<file path="src/rtl/stopwatch_pkg.sv">
`default_nettype none
// ============================================================================
// stopwatch_pkg : shared state encoding, event indices and parameter defaults
// Rev 1.0 : initial release
// ============================================================================
package stopwatch_pkg;

  typedef enum logic [1:0] {
    ST_IDLE = 2'd0,
    ST_UP   = 2'd1,
    ST_DOWN = 2'd2,
    ST_OVF  = 2'd3
  } state_t;

  localparam int unsigned DEF_BASE_DIV  = 50000;
  localparam int unsigned DEF_MAX_COUNT = 9999;
  localparam int unsigned DEF_CW        = 15;

  // Bit positions of the conditioned button events
  localparam int unsigned EV_STOP = 0;
  localparam int unsigned EV_UP   = 1;
  localparam int unsigned EV_DOWN = 2;
  localparam int unsigned NUM_BTN = 3;

endpackage
`default_nettype wire

</file>
<file path="src/rtl/stopwatch_ctrl_if.sv">
`default_nettype none
// ============================================================================
// stopwatch_ctrl_if : buttons/switches in, count/tick/LEDs out
// Rev 1.0 : initial release
// ============================================================================
interface stopwatch_ctrl_if
  import stopwatch_pkg::*;
#(
  parameter int unsigned CW = DEF_CW
);

  logic          btn_stop;
  logic          btn_up;
  logic          btn_down;
  logic          choose_clock;
  logic [3:0]    frequency;
  logic [CW-1:0] count;
  logic          tick;
  logic          led_counting_up;
  logic          led_counting_down;
  logic          led_counting_overflow;

  modport master (
    output btn_stop, btn_up, btn_down, choose_clock, frequency,
    input  count, tick, led_counting_up, led_counting_down, led_counting_overflow
  );

  modport slave (
    input  btn_stop, btn_up, btn_down, choose_clock, frequency,
    output count, tick, led_counting_up, led_counting_down, led_counting_overflow
  );

endinterface
`default_nettype wire

</file>
<file path="src/rtl/tick_prescaler.sv">
`default_nettype none
// ============================================================================
// tick_prescaler : programmable period tick generator with restart
// Rev 1.0 : initial release
// ============================================================================
module tick_prescaler
  import stopwatch_pkg::*;
#(
  parameter int unsigned BASE_DIV = DEF_BASE_DIV
) (
  input  wire logic       clk,
  input  wire logic       reset,
  input  wire logic       restart,
  input  wire logic       choose_clock,
  input  wire logic [3:0] frequency,
  output logic            tick
);

  localparam int unsigned PW = $clog2(BASE_DIV * 16) + 1;

  logic [PW-1:0] cnt;
  logic [PW-1:0] freq_p1;
  logic [PW-1:0] period;
  logic [PW-1:0] period_m1;
  logic [PW-1:0] next_cnt;

  always_comb begin
    freq_p1   = PW'(frequency) + PW'(1);
    period    = choose_clock ? freq_p1 : PW'(BASE_DIV) * freq_p1;
    period_m1 = period - PW'(1);
    next_cnt  = (restart || (cnt >= period_m1)) ? '0 : cnt + PW'(1);
  end

  // tick is registered so that it is high exactly while cnt sits at the
  // terminal value; the count therefore steps one full period after restart.
  always_ff @(posedge clk or posedge reset) begin
    if (reset) begin
      cnt  <= '0;
      tick <= 1'b0;
    end else begin
      cnt  <= next_cnt;
      tick <= (next_cnt >= period_m1);
    end
  end

endmodule
`default_nettype wire

</file>
<file path="src/rtl/stopwatch_ctrl.sv">
`default_nettype none
// ============================================================================
// stopwatch_ctrl : button-driven up/down count FSM with tick scheduling
// Rev 1.0 : initial release
// ============================================================================
module stopwatch_ctrl
  import stopwatch_pkg::*;
#(
  parameter int unsigned BASE_DIV  = DEF_BASE_DIV,
  parameter int unsigned MAX_COUNT = DEF_MAX_COUNT,
  parameter int unsigned CW        = DEF_CW
) (
  input wire logic        clk,
  input wire logic        reset,
  stopwatch_ctrl_if.slave bus
);

  localparam logic [CW-1:0] MAX_C = CW'(MAX_COUNT);
  localparam logic [CW-1:0] ONE_C = CW'(1);

  logic [NUM_BTN-1:0] btn_raw;
  logic [NUM_BTN-1:0] evt;
  logic               tick;
  logic               restart;

  state_t        state;
  state_t        next_state;
  logic [CW-1:0] count_q;
  logic [CW-1:0] next_count;
  logic          led_up;
  logic          led_down;
  logic          led_ovf;

  assign btn_raw[EV_STOP] = bus.btn_stop;
  assign btn_raw[EV_UP]   = bus.btn_up;
  assign btn_raw[EV_DOWN] = bus.btn_down;

  // Two-flop synchronizer, edge detector and a registered one-cycle event
  for (genvar i = 0; i < NUM_BTN; i++) begin : g_btn
    logic sync1;
    logic sync2;
    logic sync3;
    logic event_q;

    always_ff @(posedge clk or posedge reset) begin
      if (reset) begin
        sync1   <= 1'b0;
        sync2   <= 1'b0;
        sync3   <= 1'b0;
        event_q <= 1'b0;
      end else begin
        sync1   <= btn_raw[i];
        sync2   <= sync1;
        sync3   <= sync2;
        event_q <= sync2 & ~sync3;
      end
    end

    assign evt[i] = event_q;
  end

  tick_prescaler #(
    .BASE_DIV (BASE_DIV)
  ) u_prescaler (
    .clk          (clk),
    .reset        (reset),
    .restart      (restart),
    .choose_clock (bus.choose_clock),
    .frequency    (bus.frequency),
    .tick         (tick)
  );

  always_comb begin
    next_state = state;
    next_count = count_q;
    restart    = 1'b0;
    if (evt[EV_STOP]) begin
      next_state = ST_IDLE;
    end else if (evt[EV_UP]) begin
      next_state = ST_UP;
      restart    = 1'b1;
    end else if (evt[EV_DOWN]) begin
      // Down from IDLE at zero is refused so the count can never underflow
      if ((state != ST_IDLE) || (count_q != '0)) begin
        next_state = ST_DOWN;
        restart    = 1'b1;
      end
    end else if (tick) begin
      case (state)
        ST_UP, ST_OVF: begin
          if (count_q >= MAX_C) begin
            next_count = '0;
            next_state = ST_OVF;
          end else begin
            next_count = count_q + ONE_C;
          end
        end
        ST_DOWN: begin
          if (count_q <= ONE_C) begin
            next_count = '0;
            next_state = ST_IDLE;
          end else begin
            next_count = count_q - ONE_C;
          end
        end
        default: begin
          next_count = count_q;
        end
      endcase
    end
  end

  always_ff @(posedge clk or posedge reset) begin
    if (reset) begin
      state    <= ST_IDLE;
      count_q  <= '0;
      led_up   <= 1'b0;
      led_down <= 1'b0;
      led_ovf  <= 1'b0;
    end else begin
      state    <= next_state;
      count_q  <= next_count;
      led_up   <= (next_state == ST_UP) || (next_state == ST_OVF);
      led_down <= (next_state == ST_DOWN);
      led_ovf  <= (next_state == ST_OVF);
    end
  end

  assign bus.count                 = count_q;
  assign bus.tick                  = tick;
  assign bus.led_counting_up       = led_up;
  assign bus.led_counting_down     = led_down;
  assign bus.led_counting_overflow = led_ovf;

endmodule
`default_nettype wire

</file>
<file path="src/flat_wrapper.sv">
// flat-port wrapper written by rule: the top's interface ports become plain ports
module stopwatch_ctrl_flat import stopwatch_pkg::*;
#(
  parameter int unsigned BASE_DIV  = DEF_BASE_DIV,
  parameter int unsigned MAX_COUNT = DEF_MAX_COUNT,
  parameter int unsigned CW        = DEF_CW
)
  (clk, reset, bus_btn_stop, bus_btn_up, bus_btn_down, bus_choose_clock, bus_frequency, bus_count, bus_tick, bus_led_counting_up, bus_led_counting_down, bus_led_counting_overflow);
  stopwatch_ctrl_if #(.CW(CW)) bus_i ();
  input wire logic clk;
  input wire logic reset;
  input wire logic [$bits(bus_i.btn_stop)-1:0] bus_btn_stop;
  input wire logic [$bits(bus_i.btn_up)-1:0] bus_btn_up;
  input wire logic [$bits(bus_i.btn_down)-1:0] bus_btn_down;
  input wire logic [$bits(bus_i.choose_clock)-1:0] bus_choose_clock;
  input wire logic [$bits(bus_i.frequency)-1:0] bus_frequency;
  output wire logic [$bits(bus_i.count)-1:0] bus_count;
  output wire logic [$bits(bus_i.tick)-1:0] bus_tick;
  output wire logic [$bits(bus_i.led_counting_up)-1:0] bus_led_counting_up;
  output wire logic [$bits(bus_i.led_counting_down)-1:0] bus_led_counting_down;
  output wire logic [$bits(bus_i.led_counting_overflow)-1:0] bus_led_counting_overflow;
  assign bus_i.btn_stop = bus_btn_stop;
  assign bus_i.btn_up = bus_btn_up;
  assign bus_i.btn_down = bus_btn_down;
  assign bus_i.choose_clock = bus_choose_clock;
  assign bus_i.frequency = bus_frequency;
  assign bus_count = bus_i.count;
  assign bus_tick = bus_i.tick;
  assign bus_led_counting_up = bus_i.led_counting_up;
  assign bus_led_counting_down = bus_i.led_counting_down;
  assign bus_led_counting_overflow = bus_i.led_counting_overflow;
  stopwatch_ctrl #(.BASE_DIV(BASE_DIV), .MAX_COUNT(MAX_COUNT), .CW(CW)) u_core (.clk(clk), .reset(reset), .bus(bus_i));
endmodule
</file>
<file path="config.mk">
export PLATFORM = ihp-sg13g2
export DESIGN_NAME = stopwatch_ctrl_flat
export DESIGN_NICKNAME = d
export VERILOG_FILES = /design/src/rtl/stopwatch_pkg.sv /design/src/rtl/stopwatch_ctrl_if.sv /design/src/rtl/tick_prescaler.sv /design/src/rtl/stopwatch_ctrl.sv /design/src/flat_wrapper.sv
export SDC_FILE = /design/constraint.sdc
export NUM_CORES = 1
export LEC_CHECK = 0
export ABC_AREA = 1
export BUFFER_PORTS_ARGS = -buffer_cell sg13g2_buf_2
export CAP_MARGIN = 20
export CORE_MARGIN = 20
export CORE_UTILIZATION = 25
export DETAILED_ROUTE_END_ITERATION = 16
export PLACE_DENSITY = 0.48
export SLEW_MARGIN = 10
export SYNTH_ARGS = -nofsm -noshare
export SYNTH_HDL_FRONTEND = slang
export SYNTH_SLANG_ARGS = --single-unit
</file>
<file path="constraint.sdc">
create_clock -name clk -period 3 [get_ports clk]
set_input_delay 0.3 -clock clk [delete_from_list [all_inputs] [get_ports clk]]
set_output_delay 0.3 -clock clk [all_outputs]
set_load 0.05 [all_outputs]
</file>
==> results of run 1 <==
[worst max-delay path: stages]
cell     delay, ns
buf_2         0.10
buf_1         0.13
inv_2         0.10
a21oi_1       0.12
nand2_1       0.07
o21ai_1       0.10
nand3_1       0.14
nand2_1       0.09
nand2_1       0.09
nand2_1       0.07
a21oi_1       0.04
a21oi_1       0.09
nand2_1       0.07
nand2_1       0.04
nand2_1       0.04
nand2_1       0.04
nand2_1       0.06
nand2_2       0.08
buf_1         0.17
nand3_1       0.20
nand2_1       0.07
nand2_1       0.06
inv_1         0.03
nand2_1       0.06
nor2_1        0.07
nand3_1       0.09
nor2b_2       0.05
[worst max-delay path by stage]
stage                     start                 endpoint  slack, ns  depth (start not counted)
3_5_place_dp   bus_frequency[0]  u_core.u_prescaler.tick       0.32                         27
3_3_place_gp   bus_frequency[0]  u_core.u_prescaler.tick       0.32                         27
5_1_grt        bus_frequency[2]  u_core.u_prescaler.tick       0.24                         28
2_1_floorplan  bus_frequency[0]  u_core.u_prescaler.tick       0.86                         27
6_report       bus_frequency[0]  u_core.u_prescaler.tick       0.52                         27
4_1_cts        bus_frequency[2]  u_core.u_prescaler.tick       0.50                         28
[routing by layer]
metal / up-vias / wire (um) / track usage
Metal2: 1498 / 7240 / 0.109
Metal4: 0 / 191 / 0
Metal1: 1886 / - / -
Metal3: 40 / 5650 / 0.0671
Metal5: - / 0 / 0
[area by class of cell]
cell class / instances / area (um2) / share of cell area
Clock buffer: 9 / 212 / 0.0289
Clock inverter: 4 / 21.8 / 0.00296
Inverter: 102 / 564 / 0.0767
Multi-Input combinational cell: 392 / 3570 / 0.486
Sequential cell: 52 / 2550 / 0.346
Timing Repair Buffer: 53 / 437 / 0.0594
[state kept, by name, indices dropped and copies added, names as in the netlist]
| register | flops |
|---|---|
| u_core.u_prescaler.cnt | 20 |
| u_core.bus.led_counting_overflow | 1 |
| u_core.bus.led_counting_down | 1 |
| u_core.state | 1 |
| u_core.g_btn.sync2 | 3 |
| u_core.u_prescaler.tick | 1 |
| u_core.g_btn.sync3 | 3 |
| u_core.g_btn.sync1 | 3 |
| u_core.bus.led_counting_up | 1 |
| u_core.bus.count | 15 |
| u_core.g_btn.event_q | 3 |
[cells in the final DEF (no fill, tap or decap), types with 15 or more instances in the layout]
master	instances
a21oi_1	36
buf_1	24
buf_2	29
dfrbpq_1	52
inv_1	103
nand2_1	99
nand2_2	15
nand3_1	28
nor2_1	83
nor3_1	15
o21ai_1	22
xnor2_1	34
[power breakdown]
part,switching [mW],internal (mW)
registers,0.0173,0.976
clock network,0.171,0.225
logic,0.157,0.0869
total,0.346,1.29
[logic make-up after synthesis]
family          Yosys count  synth area share
xor+xnor                 39            0.0821
flops                    52             0.369
compound gates           74             0.102
simple gates            279             0.334
buf+inv                 116             0.113
==> key figures, run 1 <==
Outcome
  • Outcome: completed

Floorplan
  • N_taps: 0
  • Die Area: 42500 um2
  • Site Rows: 43
  • Core area: 26900 um2
  • Die Width: 206 um
  • Initial Util: 0.256
  • Die H: 206 um
  • Io pins: 29

Critical path
  • Crit. End Element: register
  • Worst EP required: 3.06 ns
  • Type of the worst setup path: input port to register
  • Reg2reg path depth: 23
  • Arrival time worst endpoint: 2.54 ns
  • Flop2flop setup slack: 0.58 ns
  • Critical path launch point type: input port
  • R2R Path End: u_core.u_prescaler.tick
  • Critical path fanouts, max: 8
  • Reg2Reg Launch Point: u_core.u_prescaler.cnt[0]

Synthesis
  • Synth unique cells: 29
  • Post-synth top area cell: dfrbpq_1
  • Syn_nets: 570
  • Top post-synthesis cells by count: 99 x inv_1, 99 x nand2_1, 83 x nor2_1, 52 x dfrbpq_1, 36 x a21oi_1
  • Sequential element share of the synthesized area: 0.369
  • Post-Syn Area: 6900 um2
  • Syn Inst Count: 560
  • Synth Flop Type: dfrbpq_1
  • Avg Synthesized Cell Area: 12.3 um2
  • Post-synth top area share: 0.369
  • Largest cells by area after synthesis: dfrbpq_1 37%, nand2_1 10%, nor2_1 8.7%
  • FF+latch count, synth: 52
  • Yosys warns: 1

Finish
  • Design area: 7360 um2
  • Final core utilization: 0.273
  • Layout Nets: 620
  • P&R area growth vs syn: 6.63%
  • Non-filler cells, final: 612
  • Fillers: 1907
  • Fraction of layout cells with a size suffix above 1: 0.116
  • Ant diodes: 0

Placement
  • GPL Wtd Cong: 0.462
  • Post-DP HPWL: 10.7 mm
  • Placed Cells incl. Taps: 599
  • DP Worst Slack: 0.319 ns
  • IO buf count: 28
  • Placed Area: 7120 um2

Route
  • Vias: 3424
  • DR pass1 iterations: 4
  • DR iter-0 viols: 163
  • Routed vias/inst: 5.59
  • Detailed Route WL: 13.1 mm
  • Post-route DRC: 0
  • DR WL/cell: 21.4 um
  • DRT antenna net count: 0

Clock network
  • CTS tree: built
  • Clock buffer depth: 2
  • Total setup buffers inserted after CTS: 0
  • Worst-Skew Late Latency: 0.18 ns
  • Hold_buf cts: 0
  • Clock sinks: 52
  • CTS root buf: buf_8
  • Num CTS Buffers: 9
  • Clock Pin Slew Worst Setup and Hold Paths: 0.03 ns
  • CTS resizes: 0
  • H-tree depth: 3

GRT
  • Remaining Overflow, GRT: 0
  • Largest net degree at the start of global routing: 9
  • First-pass GRT wire length: 21.0 mm
  • All-layer global routing usage: 0.0429
  • Vias in the first global route: 3454
  • Initial antenna violation count: 0

Timing
  • Fin. Hold Viols: 0
  • Max-fanout violation count: 0
  • FMAX: 0.402 GHz
  • Slew margin rel.: 0.878
  • Final slew viol count: 0
  • RSZ-0062 raised after global routing: false
  • Worst Skew: 0.00342 ns
  • Min Tclk post-route: 2.48 ns
  • Smallest hold slack: 0.192 ns
  • Worst-Margin Slew: 0.305 ns
  • Final period utilization: 0.828
  • Setup ws final: 0.515 ns
  • Setup violations, final: 0
  • Total negative slack: 0 ns

Worst hold path
  • Hold path depth: 0
  • Worst Hold Path EP: u_core.g_btn[2].sync2
  • Hold Path Class: register to register
  • Hold path start: u_core.g_btn[2].sync1

Job
  • Max Cap Violations: 0

Power
  • PwrDens: 222 nW/um2
  • Leakage power: 1240 nW
  • Max IR drop VDD: 0.00109 V
  • Pwr Total: 1.63 mW
No activity file was read; power rests on OpenSTA's default activity.
==> run 2: changes to the inputs <==
--- a/config.mk
+++ b/config.mk
@@ -11,7 +11,7 @@
 export CORE_MARGIN = 20
 export CORE_UTILIZATION = 25
 export DETAILED_ROUTE_END_ITERATION = 16
-export PLACE_DENSITY = 0.48
+export PLACE_DENSITY = 0.5
 export SLEW_MARGIN = 10
 export SYNTH_ARGS = -nofsm -noshare
 export SYNTH_HDL_FRONTEND = slang
==> constraint.sdc (replaced) <==
create_clock -name clk -period 2.1 [get_ports clk]
set_input_delay 0.21 -clock clk [delete_from_list [all_inputs] [get_ports clk]]
set_output_delay 0.21 -clock clk [all_outputs]
set_load 0.05 [all_outputs]
==> run 2 against run 1 <==
Compared with the run above:
- the run now ends with negative setup slack unresolved
- non-clock buffer count increased by 136
- die area unchanged
- via count increased by 18%
- count of clock-buffer cells in the layout unchanged
- sequential share of layout area decreased by 5.1 points
- register-to-register slack got worse by 0.61 ns
- final area increased by 18%
- utilization increased by 4.8 points
- largest cell class unchanged
- combinational power increased by 90%
==> key figures, run 2 (synthesis results as in run 1) <==
Route
  • DRT antenna net count: 0
  • Post-route DRC: 0
  • Routed vias/inst: 5.39
  • DR WL/cell: 19.3 um
  • DR pass1 iterations: 4
  • DR iter-0 viols: 169
  • Vias: 4033
  • Detailed Route WL: 14.5 mm

Critical path
  • Critical path launch point type: input port
  • Crit. End Element: register
  • Crit path max-delay cell type: buf_8
  • Delay-heaviest family, CP: simple AND/OR/NAND/NOR gates
  • CP peak stage delay: 0.13 ns
  • Critical path fanouts, max: 8
  • Number of buffers and inverters on the critical path: 11
  • Worst EP required: 2.17 ns
  • Arrival time worst endpoint: 2.20 ns
  • Type of the worst setup path: input port to register

Timing
  • Max-fanout violation count: 0
  • Setup ws final: -0.0326 ns
  • Min Tclk post-route: 2.13 ns
  • Worst Skew: 0.00282 ns
  • Slew margin rel.: 0.884
  • FMAX: 0.469 GHz
  • RSZ-0062 raised after global routing: true
  • Setup violations, final: 2
  • Fin. Hold Viols: 0
  • Smallest hold slack: 0.122 ns
  • Worst-Margin Slew: 0.292 ns
  • Final slew viol count: 0
  • Final period utilization: 1.02

Floorplan
  • Die Width: 206 um
  • N_taps: 0
  • Site Rows: 43
  • Die H: 206 um
  • Die Area: 42500 um2
  • Io pins: 29
  • Core area: 26900 um2
  • Initial Util: 0.256

Placement
  • Placed Area: 8030 um2
  • IO buf count: 28
  • Post-DP HPWL: 11.7 mm
  • GPL Wtd Cong: 0.469
  • Placed Cells incl. Taps: 714

Clock network
  • Clock sinks: 52
  • H-tree depth: 3
  • CTS root buf: buf_8
  • Worst-Skew Late Latency: 0.18 ns
  • Clock Pin Slew Worst Setup and Hold Paths: 0.03 ns
  • CTS tree: built
  • Clock buffer depth: 2
  • Num CTS Buffers: 9

Finish
  • Non-filler cells, final: 748
  • Leading cell type in the layout, fill and taps excluded: buf_1
  • Fraction of layout cells with a size suffix above 1: 0.175
  • Final core utilization: 0.322
  • Design area: 8650 um2
  • Layout Nets: 756
  • Commonest cells after routing, fill and taps aside: 142 x buf_1, 100 x inv_1, 80 x nand2_1, 71 x nor2_1, 48 x dfrbpq_1
  • Ant diodes: 0
  • Max FFs per register: 20
  • P&R area growth vs syn: 25.5%
  • Largest reg by FF count: u_core.u_prescaler.cnt

Power
  • PwrDens: 283 nW/um2
  • Leakage power: 1160 nW
  • Pwr Total: 2.45 mW
  • Max IR drop VDD: 0.00694 V

GRT
  • All-layer global routing usage: 0.0467
  • Remaining Overflow, GRT: 0
  • First-pass GRT wire length: 23.5 mm
  • Vias in the first global route: 4020
  • Largest net degree at the start of global routing: 9
  • Initial antenna violation count: 0

Outcome
  • Failing checks: negative setup slack
  • Outcome: finished with violations

Job
  • Max Cap Violations: 0

Worst hold path
  • Hold Path Class: input port to register
run 2: cell types whose count changed in the layout (fill, tap and decap cells not counted), sizes merged:
cell  previous run  this run
buf             62       198
run 2: worst reg2reg max path, delay by kind of cell, from the launching register on:
kind	cells	stage delay (ns)
and+or+nand+nor	22	1.65
xor gates and xnor gates	1	0.12
buffers and inverters	1	0.04
DFF	1	0.19
run 2: worst paths after layout:
path	start	end	slack, ns	cells past startpoint
min reg2reg	u_core.g_btn[2].sync1	u_core.g_btn[2].sync2	0.19	0
max reg2reg	u_core.u_prescaler.cnt[1]	u_core.u_prescaler.tick	-0.03	24
min	bus_btn_down	u_core.g_btn[2].sync1	0.12	1
min in group asynchronous	reset	u_core.g_btn[1].sync1	0.33	2
max	bus_frequency[1]	u_core.u_prescaler.cnt[12]	-0.03	28
max in group asynchronous	reset	u_core.u_prescaler.cnt[2]	1.27	4
run 2: stage by stage:
step	setup TNS [ns]	setup WS (ns)
finish	-0.0648	-0.0326
global route	-0.458	-0.264
CTS	-0.0436	-0.0436
detailed placement	-0.301	-0.301
global placement	-0.274	-0.274
floorplan	0	0.00860
run 2: final cells by class:
cell class,instances,area [um2]
Clock buffer,9,212
Clock inverter,4,21.8
Fill cell,1919,18300
Inverter,102,570
Multi-Input combinational cell,392,3710
Sequential cell,52,2550
Timing Repair Buffer,189,1590
run 2: layer usage:
layer   track usage  wire length (um)  vias to the layer above
Metal5            0                 0                        -
Metal4            0               505                        0
Metal3       0.0725              6190                       74
Metal2        0.120              7780                     1783
Metal1            -                 -                     2176
run 2: timing repair:
item                                    in CTS  in global routing
setup buffers                                4                 17
endpoints found under the setup margin       1                  9
gates resized for setup                     12                 40
hold buffers                                 0                  0
pin swaps                                    6                 24
run 2: power breakdown:
part	switching [mW]	internal, mW
registers	0.0188	1.40
logic	0.266	0.199
clock network	0.247	0.321
==> run 3: changes to the inputs <==
--- a/config.mk
+++ b/config.mk
@@ -8,7 +8,6 @@
 export ABC_AREA = 1
 export BUFFER_PORTS_ARGS = -buffer_cell sg13g2_buf_2
 export CAP_MARGIN = 20
-export CORE_MARGIN = 20
 export CORE_UTILIZATION = 25
 export DETAILED_ROUTE_END_ITERATION = 16
 export PLACE_DENSITY = 0.5
==> run 3 against run 2 <==
Compared with the run above:
- count of clock-buffer cells in the layout did not move
- critical endpoint is now u_core.u_prescaler.tick
- wire length rose by 0.44%
- the run still ends with negative setup slack unresolved
- final area barely moved
- first-iteration DRC count fell by 5.3%
- flip-flop and latch count did not move
==> key figures, run 3 (synthesis results as in run 1) <==
Timing
  • Slew margin rel.: 0.889
  • Min Tclk post-route: 2.15 ns
  • Final period utilization: 1.03
  • FMAX: 0.464 GHz
  • Worst Skew: 0.00376 ns
  • Final slew viol count: 0
  • Setup violations, final: 1
  • Setup ws final: -0.0546 ns
  • RSZ-0062 raised after global routing: true
  • Total negative slack: -0.0546 ns
  • Fin. Hold Viols: 0
  • Worst-Margin Slew: 0.279 ns
  • Max-fanout violation count: 0

Critical path
  • Type of the worst setup path: input port to register
  • Crit path launch: bus_frequency[1]
  • Critical path fanouts, max: 7
  • Crit path max-delay cell type: nand3_1
  • Flop2flop setup slack: -0.03 ns
  • Arrival time worst endpoint: 2.21 ns
  • CP peak stage delay: 0.15 ns
  • Reg2Reg Launch Point: u_core.u_prescaler.cnt[3]
  • Crit. End Element: register
  • Worst path most repeated cell: nand2_1
  • Worst EP required: 2.15 ns
  • Critical path launch point type: input port

Worst hold path
  • Hold path start: bus_btn_up
  • Hold Path Class: input port to register

Clock network
  • Clock Pin Slew Worst Setup and Hold Paths: 0.03 ns
  • Clock buffer depth: 2
  • Worst-Skew Late Latency: 0.18 ns
  • Clock sinks: 52
  • Num CTS Buffers: 9
  • CTS tree: built
  • CTS root buf: buf_8
  • H-tree depth: 3

Placement
  • Post-DP HPWL: 11.8 mm
  • DP Worst Slack: -0.280 ns
  • IO buf count: 28
  • GPL Wtd Cong: 0.453
  • Placed Area: 8050 um2

Finish
  • Leading cell type in the layout, fill and taps excluded: buf_1
  • Seq. cell area: 2550 um2
  • Ant diodes: 0
  • Final core utilization: 0.321
  • Commonest cells after routing, fill and taps aside: 141 x buf_1, 102 x inv_1, 86 x nand2_1, 73 x nor2_1, 48 x dfrbpq_1
  • Fraction of layout cells with a size suffix above 1: 0.161
  • Max FFs per register: 20
  • P&R area growth vs syn: 25.4%
  • Area of the multi-input gates: 3680 um2
  • Fillers: 1868
  • Design area: 8650 um2
  • Layout Nets: 753
  • Largest reg by FF count: u_core.u_prescaler.cnt

GRT
  • Initial antenna violation count: 0
  • Busiest layer in global routing: Metal2
  • Grt Metal3 use: 0.0784
  • Metal2 Resource Use GR: 0.129
  • First-pass GRT wire length: 24.0 mm
  • Vias in the first global route: 4064
  • Largest net degree at the start of global routing: 9
  • Remaining Overflow, GRT: 0
  • All-layer global routing usage: 0.0505
  • GR Metal4 Demand/Resource: 0

Floorplan
  • N_taps: 0
  • Site Rows: 43
  • Die Width: 201 um
  • Die Area: 40400 um2
  • Die H: 201 um
  • Io pins: 29
  • Core area: 26900 um2
  • Initial Util: 0.256

Power
  • PwrDens: 284 nW/um2
  • Leakage power: 1170 nW
  • Pwr Total: 2.46 mW
  • Max IR drop VDD: 0.00616 V

Route
  • Routed vias/inst: 5.27
  • Detailed Route WL: 14.5 mm
  • DR WL/cell: 19.5 um
  • DR iter-0 viols: 160
  • Vias: 3926
  • DRT antenna net count: 0
  • Post-route DRC: 0
  • DR pass1 iterations: 4

Outcome
  • Outcome: finished with violations
  • Failing checks: negative setup slack

Job
  • Max Cap Violations: 0
[run 3: cell types whose count changed in the layout (fill, tap and decap cells not counted), moves of 2 or more]
cell / delta
buf_16: +2
buf_2: -3
buf_8: -2
inv_1: +2
inv_2: -2
nand2_1: +6
nand2_2: -6
nor2_1: +2
nor2_2: -2
nor2b_1: -2
nor2b_2: +2
[run 3: repair_timing]
item | CTS | global route
pin swaps | 13 | 17
hold buffers | 0 | 0
setup endpoints to repair | 1 | 4
resized for setup | 24 | 25
setup buffers | 13 | 2
[run 3: worst max-delay path, delay by kind of cell]
kind	cells	cell delay (ns)
AND/OR/NAND/NOR	22	1.41
buffers and inverters	4	0.31
XOR/XNOR	2	0.23
AO/OA/AOI/OAI	1	0.05
[run 3: power by group]
| group | internal, mW | switching [mW] |
|---|---|---|
| registers | 1.40 | 0.0186 |
| logic | 0.202 | 0.268 |
| clock network | 0.321 | 0.245 |
[run 3: per-layer routing]
metal / wire, um / share of wire
Metal4: 333 / 0.023
Metal3: 6170 / 0.42
Metal5: 0 / 0
Metal2: 8030 / 0.55
[run 3: area by class of cell]
cell class | instances | share of cell area
clock buffer | 9 | 0.0245
sequential | 52 | 0.295
timing repair buffer | 186 | 0.186
inverter | 102 | 0.0655
clock inverter | 4 | 0.00252
multi-input combinational | 392 | 0.426
[run 3: path summary, 6_finish.rpt]
check,to,cells past startpoint
setup / recovery,u_core.u_prescaler.tick,29
hold / removal,u_core.g_btn[1].sync1,1
setup reg to reg,u_core.u_prescaler.tick,23
hold reg to reg,u_core.g_btn[0].sync2,0
max in group asynchronous,u_core.bus.count[0],4
min in group asynchronous,u_core.u_prescaler.cnt[10],2
[run 3: through the flow]
| stage | hold slack (ns) | instances |
|---|---|---|
| after floorplan | 0.184 | 560 |
| after global placement | 0.184 | 717 |
| after detailed placement | 0.184 | 717 |
| after CTS | 0.106 | 743 |
| after global routing | 0.0998 | 745 |
| final | 0.122 | 745 |
